[src/rtl/cache_ram_bridge.sv]
// cache_ram_bridge: splits block-wide cache RAM requests into single-word
// memory beats and gathers read beats back into a full block.
module cache_ram_bridge #(
    parameter int OFFSET_WIDTH = 3,
    parameter int ADDR_WIDTH   = 30,
    parameter int DATA_WIDTH   = 32,
    parameter int BLOCK_WIDTH  = DATA_WIDTH * (1 << OFFSET_WIDTH)
) (
    input  logic                   clk,
    input  logic                   rst_n,
    input  logic                   ram_en,
    input  logic                   ram_write,
    input  logic [ADDR_WIDTH-1:0]  ram_addr,
    input  logic [BLOCK_WIDTH-1:0] wb_block,
    output logic                   ram_ready,
    output logic [BLOCK_WIDTH-1:0] block_out,
    output logic                   busy,
    output logic                   mem_req,
    output logic                   mem_we,
    output logic [ADDR_WIDTH-1:0]  mem_addr,
    output logic [DATA_WIDTH-1:0]  mem_wdata,
    input  logic                   mem_ack,
    input  logic [DATA_WIDTH-1:0]  mem_rdata
);

    localparam int BLOCK_SIZE = 1 << OFFSET_WIDTH;
    localparam logic [OFFSET_WIDTH-1:0] LAST_BEAT = OFFSET_WIDTH'(BLOCK_SIZE - 1);

    typedef enum logic [1:0] {
        IDLE  = 2'd0,
        BURST = 2'd1,
        DONE  = 2'd2
    } state_t;

    state_t                  state_q, state_d;
    logic [OFFSET_WIDTH-1:0] cnt_q, cnt_d;
    logic                    write_q, write_d;
    logic [ADDR_WIDTH-1:0]   base_q, base_d;
    logic [BLOCK_WIDTH-1:0]  wb_q, wb_d;
    logic [BLOCK_WIDTH-1:0]  shadow_q, shadow_d;
    logic [BLOCK_WIDTH-1:0]  block_out_q, block_out_d;

    logic beat_done;
    logic last_beat;

    assign beat_done = (state_q == BURST) && mem_ack;
    assign last_beat = (cnt_q == LAST_BEAT);
    assign block_out = block_out_q;

    // State register; reset mid-burst aborts straight back to IDLE.
    // NOTE: sequential state uses non-blocking (<=) so every flop samples pre-edge values.
    always_ff @(posedge clk or negedge rst_n) begin
        if (!rst_n) begin
            state_q <= IDLE;
        end else begin
            state_q <= state_d;
        end
    end

    // Next-state logic: IDLE waits for a request, BURST runs BLOCK_SIZE acked beats, DONE lasts one cycle.
    // NOTE: a default assignment first keeps this combinational block latch-free.
    always_comb begin
        state_d = state_q;
        case (state_q)
            IDLE:    if (ram_en) state_d = BURST;
            BURST:   if (mem_ack && last_beat) state_d = DONE;
            DONE:    state_d = IDLE;
            default: state_d = IDLE;
        endcase
    end

    // Outputs: beat fields are driven only in BURST and held until acked because the flops only move on ack.
    always_comb begin
        ram_ready = (state_q == DONE);
        busy      = (state_q != IDLE);
        mem_req   = (state_q == BURST);
        mem_we    = 1'b0;
        mem_addr  = '0;
        mem_wdata = '0;
        if (state_q == BURST) begin
            mem_we    = write_q;
            mem_addr  = base_q + ADDR_WIDTH'(cnt_q);
            mem_wdata = wb_q[DATA_WIDTH*cnt_q +: DATA_WIDTH];
        end
    end

    // Datapath registers: latched command, beat counter, shadow gather buffer and returned block.
    // NOTE: the wide data registers are reset too, since block_out must read zero after reset.
    always_ff @(posedge clk or negedge rst_n) begin
        if (!rst_n) begin
            cnt_q       <= '0;
            write_q     <= 1'b0;
            base_q      <= '0;
            wb_q        <= '0;
            shadow_q    <= '0;
            block_out_q <= '0;
        end else begin
            cnt_q       <= cnt_d;
            write_q     <= write_d;
            base_q      <= base_d;
            wb_q        <= wb_d;
            shadow_q    <= shadow_d;
            block_out_q <= block_out_d;
        end
    end

    // Datapath next values: latch on acceptance, advance per ack, publish the gathered block on the final read beat.
    // NOTE: blocking (=) here lets block_out_d see this cycle's shadow_d, so the last read word lands on the same edge.
    always_comb begin
        cnt_d       = cnt_q;
        write_d     = write_q;
        base_d      = base_q;
        wb_d        = wb_q;
        shadow_d    = shadow_q;
        block_out_d = block_out_q;

        if (state_q == IDLE && ram_en) begin
            write_d = ram_write;
            base_d  = ram_addr;
            cnt_d   = '0;
            if (ram_write) wb_d = wb_block;
        end

        if (beat_done) begin
            if (!write_q) shadow_d[DATA_WIDTH*cnt_q +: DATA_WIDTH] = mem_rdata;
            if (!last_beat) begin
                cnt_d = cnt_q + 1'b1;
            end else if (!write_q) begin
                block_out_d = shadow_d;
            end
        end
    end

endmodule

[config.mk]
export PLATFORM = asap7
export DESIGN_NAME = cache_ram_bridge
export DESIGN_NICKNAME = d
export VERILOG_FILES = /design/src/rtl/cache_ram_bridge.sv
export SDC_FILE = /design/constraint.sdc
export NUM_CORES = 1
export LEC_CHECK = 0
export ABC_CLOCK_PERIOD_IN_PS = 660
export BUFFER_PORTS_ARGS = -buffer_cell BUFx2_ASAP7_75t_R
export CAP_MARGIN = 5
export CELL_PAD_IN_SITES_DETAIL_PLACEMENT = 0
export CELL_PAD_IN_SITES_GLOBAL_PLACEMENT = 1
export CORE_UTILIZATION = 50
export CORNER = TC
export CTS_CLUSTER_SIZE = 25
export DETAILED_ROUTE_END_ITERATION = 6
export PLACE_DENSITY = 0.95
export SETUP_SLACK_MARGIN = 5.0
export SLEW_MARGIN = 20
export SYNTH_ARGS = -nofsm -noshare
export SYNTH_HDL_FRONTEND = slang
export SYNTH_SLANG_ARGS = --single-unit
[constraint.sdc]
# times in ps, capacitances in fF
create_clock -name clk -period 660 [get_ports clk]
set_input_delay 33 -clock clk [delete_from_list [all_inputs] [get_ports clk]]
set_output_delay 33 -clock clk [all_outputs]
set_load 10 [all_outputs]
### After elaboration in Yosys (flattened, before gate mapping)

Index checks and enable logic that the tools add are counted.

| word-level totals | value |
|---|---|
| logic and storage cells | 38 |
| input bits | 323 |
| register bits after elaboration | 804 |
| output and inout bits | 322 |

| operators by class | value |
|---|---|
| add/sub/neg operators | 3 |
| bitwise gates (word level) | 1 |
| shifts and indexed selects | 3 |
| reductions and logical operators | 8 |
| eq/ne operators | 5 |
| muxes and demuxes | 11 |

Operators with widths:

| operator | count |
|---|---|
| $bwmux 256 | 1 |
| $mux 256 | 1 |
| $shift 32x34->256 const A | 1 |
| $shiftx 256x9->32 | 1 |
| $shiftx 32x34->256 | 1 |
| $neg 8->34 | 1 |
| $mux 32 | 1 |
| $add 30x3->30 | 1 |
| $mux 30 | 1 |
| $mux 3 | 3 |
| $mux 2 | 2 |
| $pmux 2 s2 | 1 |
| $reduce_and 2->1 | 2 |
| $add 3x1->3 const B | 1 |
| $eq 3x3->1 const B | 1 |
| $logic_and 1x1->1 | 3 |
| $reduce_and 3->1 | 1 |
| $eq 2x1->1 const B | 1 |
| $eq 2x2->1 const B | 1 |
| $logic_not 2->1 | 1 |
| $ne 2x1->1 const B | 1 |
| $ne 2x2->1 const B | 1 |
| $reduce_bool 2->1 | 1 |
| $mux 1 | 1 |
| $not 1->1 | 1 |

### Longest topological paths before layout

Gate-level depths: netlist of run 1.

| logic depth | value |
|---|---|
| depth in word-level cells | 5 |
| gate-level depth with buffers | 9 |
| gate-level depth less buffers | 5 |

### Least setup slack after synthesis of run 1

No wires, ideal clock.

| timing path | value |
|---|---|
| kind | register to output |
| start | register base_q[4] |
| end | output mem_addr[23] |
| cell stages (with the launch flop) | 7 |
| data arrival time | 335.8 ps |
| data required time | 627.0 ps |
| setup slack | 291.2 ps |
| path buffers | 1 |
| path through | DFFASRHQNx1 -> OR3x2 -> OR5x1 -> OR3x1 -> BUFx6f -> OR4x1 -> AOI21x1 |

| between the ends | value |
|---|---|
| cells in the longest elaborated chain, start to end | 2 |

Ends and longest elaborated chain:

| item | line | text |
|---|---|---|
| start: declaration | 38 | `logic [ADDR_WIDTH-1:0] base_q, base_d;` |
| start signal: assignment | 100 | `base_q <= base_d;` |
| $add 30x3->30 | 82 | `mem_addr = base_q + ADDR_WIDTH'(cnt_q);` |
| $mux 30 | 80 | `if (state_q == BURST) begin` |
| end: declaration | 20 | `output logic [ADDR_WIDTH-1:0] mem_addr,` |

Every way passes these cells.

### Final worst setup path of run 1

| timing path | value |
|---|---|
| start | register cnt_q[1] |
| end | output mem_wdata[12] |

| between the ends | value |
|---|---|
| cells in the longest elaborated chain, start to end | 2 |

Ends and longest elaborated chain:

| item | line | text |
|---|---|---|
| start: declaration | 36 | `logic [OFFSET_WIDTH-1:0] cnt_q, cnt_d;` |
| start signal: assignment | 98 | `cnt_q <= cnt_d;` |
| $shiftx 256x9->32 | 83 | `mem_wdata = wb_q[DATA_WIDTH*cnt_q +: DATA_WIDTH];` |
| $mux 32 | 80 |  |
| end: declaration | 21 | `output logic [DATA_WIDTH-1:0] mem_wdata,` |

Every way passes these cells.

==> results.md, run 1 <==
- Placed wire-length estimate after detailed placement: 9746 um
- Final core utilization: 67.10%
- Synth-to-Final Area Change: 32.95%
- Flip-flop and latch area: 292.7 um2
- Seq pwr share: 36.6%
- Data arrival time at the worst-slack endpoint: around 590 ps
- Final Instance Area: just over 700 um2
- Leakage power: 490.9 nW
- Port Buffers: 644
- Starting density of the core: 50.47%
- Gate count of the mapped netlist: ~3,500
- Routed vias: about 47,000
- Busiest grt layer: M2
- Final setup violation count: 0
- Setup Buffers After CTS: 0
- Number of clock sinks: 772
- Max-slew headroom: -30.09%
- Horizontal die dimension: 34.66 um
- Final GP Congestion: around 0.60
- Internal cell power: 4.426 mW
- Initial drt markers: 1,715
- Worst IR drop on VDD: 5977 uV
- Combinational share of power: 50.7%
- Setup Crit Path Kind: reg -> out
- Post-DRT Antenna Nets: 0
- Max-capacitance violation count: 0
- Depth of the worst register-to-register path: 6
- DRC: 0
- Clock Latency Late Sink: 105 ps
- Net switching power: 3.601 mW
- Aggregate negative setup slack: 0 ps
- Worst Max-Slew Pin Slew: between 400 and 500 ps
- Post-Synthesis Mean Instance Area: ~0.15 um2
- Total power density per cell area: roughly 11,000 mW/mm2
- GRT M3 Usage: 33.95%
- GRT Resource Usage Total: between 10% and 20%
- Clock root buffer: BUFx8
- H-tree Lvls: 2
- Routed M3 length: 9027 um
- Post-layout min period: 621.7 ps
- Path type of the worst min-delay path: in -> reg
- Switching share of total power: between 40 and 50%
- Worst hold path stage count: 5
- Boundary pin count: 645
- Slowest cell on crit path: DFFASRHQNx1
- Cell breakdown of the critical path: INVx3 > NAND2x1 > BUFx3 > OAI22x1 > OR3x1 > AND3x1 > BUFx2
- Commonest cells after routing, fill and taps aside: BUFx2, DFFASRHQNx1, TIEHIx1, AO21x1, NOR2x1
- Clock buffers created by TritonCTS: between 40 and 50
- Synth Register Bits: 772
- Fraction of layout instances using a drive strength above 1: 36.61%
- DIE HEIGHT: about 35 um
- Die area: 0.001201 mm2
- Number of detailed-route iterations in the first pass: 4
- Failing checks: slew limit
- Final hold violations: 0
- Largest stage delay on the critical path: ~120 ps
- RSZ-0062 raised after global routing: false
- WL final: 17,800 um
- Highest Clock Rate: 1609 MHz
- Multi-input logic area: 201.9 um2
- Clock transition at path regs: 19 ps
- Part of the Yosys area used for sequential elements: 54.87%
- Rows: 120
- Deepest clock path buffer count: 3
- M4 routing resource usage after global routing: approximately 6%
- Drt wl/cell: 2.884 um
- Number of warnings issued by yosys: 1
- Post-route M2 wirelength: 4525 um
- Required arrival time at the worst endpoint: approximately 630 ps
- Maximum fanout along the worst path: 47
- M4 wire len: 3170 um
- Area of the core region: 0.001057 mm2
- Instance area at placement: 604.3 um2
- Startpoint type of the worst setup path: flop
- Most common cell after layout, fill and taps aside: BUFx2
- Number of vias per cell: 7.672
- # fillers: between 4,000 and 5,000
- Yosys cell types: 32
- Post-synthesis instance area: 533.4 um2
- Outcome: complete, but fails checks
- Final Slew Violations: about 100
- Clock group share of total power: 12.7%
- Pin count of the biggest net entering global routing: about 150
- CTS Hold Buffers Added: 1,000
- CTS tree: done
- Critical Path Sink Type: primary output
- Total global routing overflow: 0
- Final clock skew: 10.64 ps
- Number of global-route vias before repair: 40,470
- First-pass GRT wire length: 24,130 um
- Number of diodes added for antenna fixing: 0
- Final critical-path share of the clock period: 94.19%
- Fin nets: 6,166
- M2 Usage GRT: 34.66%
per-layer routing:
metal,part of all wire [%],up-vias
M7,0,-
M6,0.096,0
M5,6.0,30
M4,18,977
M3,51,5876
M2,25,24830
M1,-,15650
through the flow:
step | setup slack (ps) | instances | power [mW] | hold WS (ps)
global route | 20.44 | 6173 | 8.172 | -1.026
detailed placement | 171.5 | 4924 | 6.509 | 57.06
CTS | 53.08 | 5998 | 7.797 | -7.693
finish | 38.31 | 6173 | 8.028 | 3.071
global placement | 171.5 | 4924 | 6.475 | 56.54
floorplan | 291.2 | 4256 | 5.844 | 11.84
worst max-delay path, delay by kind of cell (launching register included):
kind                   cells  cell delay, ps
AOI/OAI and AO/OA          1              40
buffers and inverters      3             205
DFF                        1             118
and+or+nand+nor            3              92
flip-flops by register name, indices dropped and copies added (netlist names):
register / count
cnt_q: 3
block_out: 256
shadow_q: 224
state_q: 2
base_q: 30
write_q: 1
wb_q: 256
cell usage after synthesis, drive strengths merged:
library cell,number,area (um2)
INV,326,14.26
TIEHI,1,0.04374
OA22,1,0.1458
DFFASRHQN,772,292.6
OA21,3,0.3062
OA211,163,19.01
BUF,328,24.54
AND2,15,1.312
OR4,15,1.531
NAND2,211,18.52
AO21,513,44.88
OAI22,64,9.331
AND5,128,14.93
AND4,7,0.7144
AND3,114,10.00
NOR2,451,39.45
OR2,5,0.4374
MAJ,1,0.1312
FA,1,0.2041
OR5,2,0.2333
AOI21,228,26.59
OAI21,47,5.482
AO211,1,0.2333
AO32,2,0.2333
XOR2,7,1.123
OR3,77,6.751
XNOR2,2,0.3208
area by class of cell:
cell class,instances,area share [%]
flip-flops and latches,772,41.27
clock inverters,11,0.1871
well taps,301,1.238
tie cells,772,4.762
multi-input cells,2058,28.47
clock buffers,63,2.251
repair buffers,1870,19.80
inverters,326,2.023
cells by family (layout without fill, tap and decap cells):
logic type / count (synthesis) / count (layout) / synth area share (%)
AND/OR/NAND/NOR: 1025 / 1025 / 17.60
AO/OA/AOI/OAI: 1022 / 1022 / 19.91
buffers and inverters: 654 / 2270 / 7.274
XOR/XNOR: 9 / 9 / 0.2706
adder cells (fa/ha/maj): 2 / 2 / 0.06287
other: 1 / 772 / 0.008201
flip-flops: 772 / 772 / 54.87
final timing paths:
check,from,end,slack [ps]
worst min register to register,block_out[232],block_out[232],56
worst min-delay path,wb_block[177],wb_q[177],3
max in group asynchronous,rst_n,shadow_q[135],520
worst max register to register,state_q[1],wb_q[163],113
min in group asynchronous,rst_n,wb_q[45],6
worst max-delay path,cnt_q[1],mem_wdata[12],38
power by group through the flow:
stage	clock, mW	combinational, mW	sequential (mW)
2_1_floorplan	0	3.02	2.83
6_report	1.02	4.07	2.94
5_1_grt	1.05	4.16	2.96
4_1_cts	1.00	3.89	2.90
3_3_place_gp	0	3.55	2.92
3_5_place_dp	0	3.58	2.93
Power figures use the tool's default switching activity.
==> inputs of run 2 (changes only) <==
- ABC_CLOCK_PERIOD_IN_PS: 660 -> 740
- clock period: 660 -> 740 ps (I/O delays scaled with it)
==> results.md, run 2 (synthesis results as in run 1) <==
- Data arrival time at the worst-slack endpoint: between 500 and 600 ps
- Highest Clock Rate: ~1600 MHz
- Max-slew headroom: under 10%
- Aggregate negative setup slack: 0 ps
- Boundary pin count: around 650
- Clock root buffer: BUFx8
- Outcome: finished, final reports clean
- Setup Buffers After CTS: 0
- Die area: 0.001201 mm2
- Clock transition at path regs: 25 ps
- Starting density of the core: approximately half
- GRT Resource Usage Total: 16.02%
- Port Buffers: 644
- Power, Total: slightly above 7 mW
- Maximum fanout along the worst path: 51
- WL final: 16,660 um
- Number of diodes added for antenna fixing: 0
- Post-DRT Antenna Nets: 0
- Max-capacitance violation count: 0
- Number of clock sinks: between 700 and 800
- Placed wire-length estimate after detailed placement: 9704 um
- Pin count of the biggest net entering global routing: 124
- Leakage power: 488.3 nW
- Final GP Congestion: 0.5883
- Synth-to-Final Area Change: 31.52%
- Most common cell after layout, fill and taps aside: BUFx2
- Total power density per cell area: just over 10,000 mW/mm2
- Clock Latency Late Sink: 106 ps
- Post-layout min period: 623.7 ps
- Final Slew Violations: 0
- CTS tree: done
- Final hold violations: 0
- Critical Path Sink Type: primary output
- Initial drt markers: 1,642
- Multi-input logic area: 201.9 um2
- Path type of the worst min-delay path: in -> reg
- Flip-flop and latch area: 292.7 um2
- Commonest cells after routing, fill and taps aside: BUFx2, DFFASRHQNx1, TIEHIx1, AO21x1, NOR2x1
- Startpoint type of the worst setup path: flop
- Drt wl/cell: 2.761 um
- Final critical-path share of the clock period: a little over four fifths
- Number of detailed-route iterations in the first pass: 6
- Setup Crit Path Kind: reg -> out
- Rows: 120
- Final clock skew: about 11 ps
- Fin nets: 6,033
- Worst Max-Slew Pin Slew: 289.1 ps
- Horizontal die dimension: 34.66 um
- Number of vias per cell: 7.602
- # fillers: 4,638
- Fraction of layout instances using a drive strength above 1: 35.07%
- DIE HEIGHT: 34.66 um
- Required arrival time at the worst endpoint: approximately 700 ps
- Routed vias: around 46,000
- H-tree Lvls: 2
- RSZ-0062 raised after global routing: false
- First-pass GRT wire length: 23,980 um
- Worst IR drop on VDD: 5875 uV
- DRC: 0
- Clock buffers created by TritonCTS: 42
- Final setup violation count: 0
- Number of global-route vias before repair: 40,130
- Deepest clock path buffer count: 3
- Area of the core region: 0.001057 mm2
- Total global routing overflow: 0
==> run 2: cell types whose count changed in the layout (fill, tap and decap cells not counted) <==
| cell | before | now |
|---|---|---|
| INVx5 | 1 | 0 |
| BUFx2 | 1818 | 1673 |
| BUFx10 | 12 | 11 |
| INVx3 | 6 | 4 |
| BUFx6f | 12 | 16 |
| BUFx16f | 41 | 50 |
| CKINVDCx10 | 0 | 1 |
| INVx4 | 3 | 0 |
| BUFx3 | 35 | 33 |
==> run 2: stage by stage <==
stage / std cells / util (%) / cell area, um2 / hold slack [ps] / worst slack (ps)
final: 6033 / 66.38 / 701.5 / 3.238 / 116.3
after global routing: 6033 / 66.38 / 701.5 / -0.1992 / 99.66
after CTS: 5990 / 65.69 / 694.2 / -3.502 / 159.9
after detailed placement: 4924 / 57.20 / 604.4 / 57.32 / 245.5
after global placement: 4924 / 57.20 / 604.4 / 56.50 / 259.1
after floorplan: 4256 / - / 567.1 / 15.84 / 367.2
==> run 2: area by class of cell <==
type,instances,area share (%)
repair buffers,1737,18.99
clock buffers,61,2.236
flip-flops and latches,772,41.72
well taps,301,1.251
inverters,326,2.045
tie cells,772,4.814
clock inverters,6,0.1663
multi-input cells,2058,28.78
==> run 2: report_power, final <==
| group | total [mW] | leakage (nW) | internal (mW) | switching (mW) |
|---|---|---|---|---|
| combinational | 3.61 | 322 | 1.40 | 2.21 |
| sequential | 2.60 | 141 | 2.10 | 0.502 |
| clock | 0.889 | 25.3 | 0.449 | 0.441 |
| total | 7.10 | 488 | 3.95 | 3.15 |
==> run 2: timing repair <==
item                                    CTS  global route
endpoints found under the setup margin    0             0
hold endpoints to repair                636            35
hold buffers                            999            26
==> run 2: critical path: stages (launching register included) <==
cell         delay [ps]
DFFASRHQNx1          88
BUFx6f               44
NAND2x1             127
BUFx3                61
OAI22x1              21
OR3x1                36
AND3x1               20
BUFx2                36
==> run 2: final timing paths <==
kind | start | end | depth (start not counted) | slack [ps]
worst min-delay path | mem_rdata[26] | shadow_q[90] | 3 | 3
worst max register to register | state_q[1] | wb_q[202] | 7 | 168
worst max-delay path | cnt_q[0] | mem_wdata[6] | 7 | 116
max in group asynchronous | rst_n | block_out[201] | 6 | 589
worst min register to register | block_out[245] | block_out[245] | 1 | 56
min in group asynchronous | rst_n | wb_q[57] | 5 | 6
==> run 2: metal layers <==
layer	global-route usage, %	routed length (um)	vias up	part of all wire [%]
M7	0.1111	5	-	0.030
M6	0.01025	25	4	0.15
M5	4.195	759	32	4.6
M4	5.681	2866	738	17
M3	34.49	8601	5265	52
M2	34.16	4398	24450	26
M1	-	-	15380	-
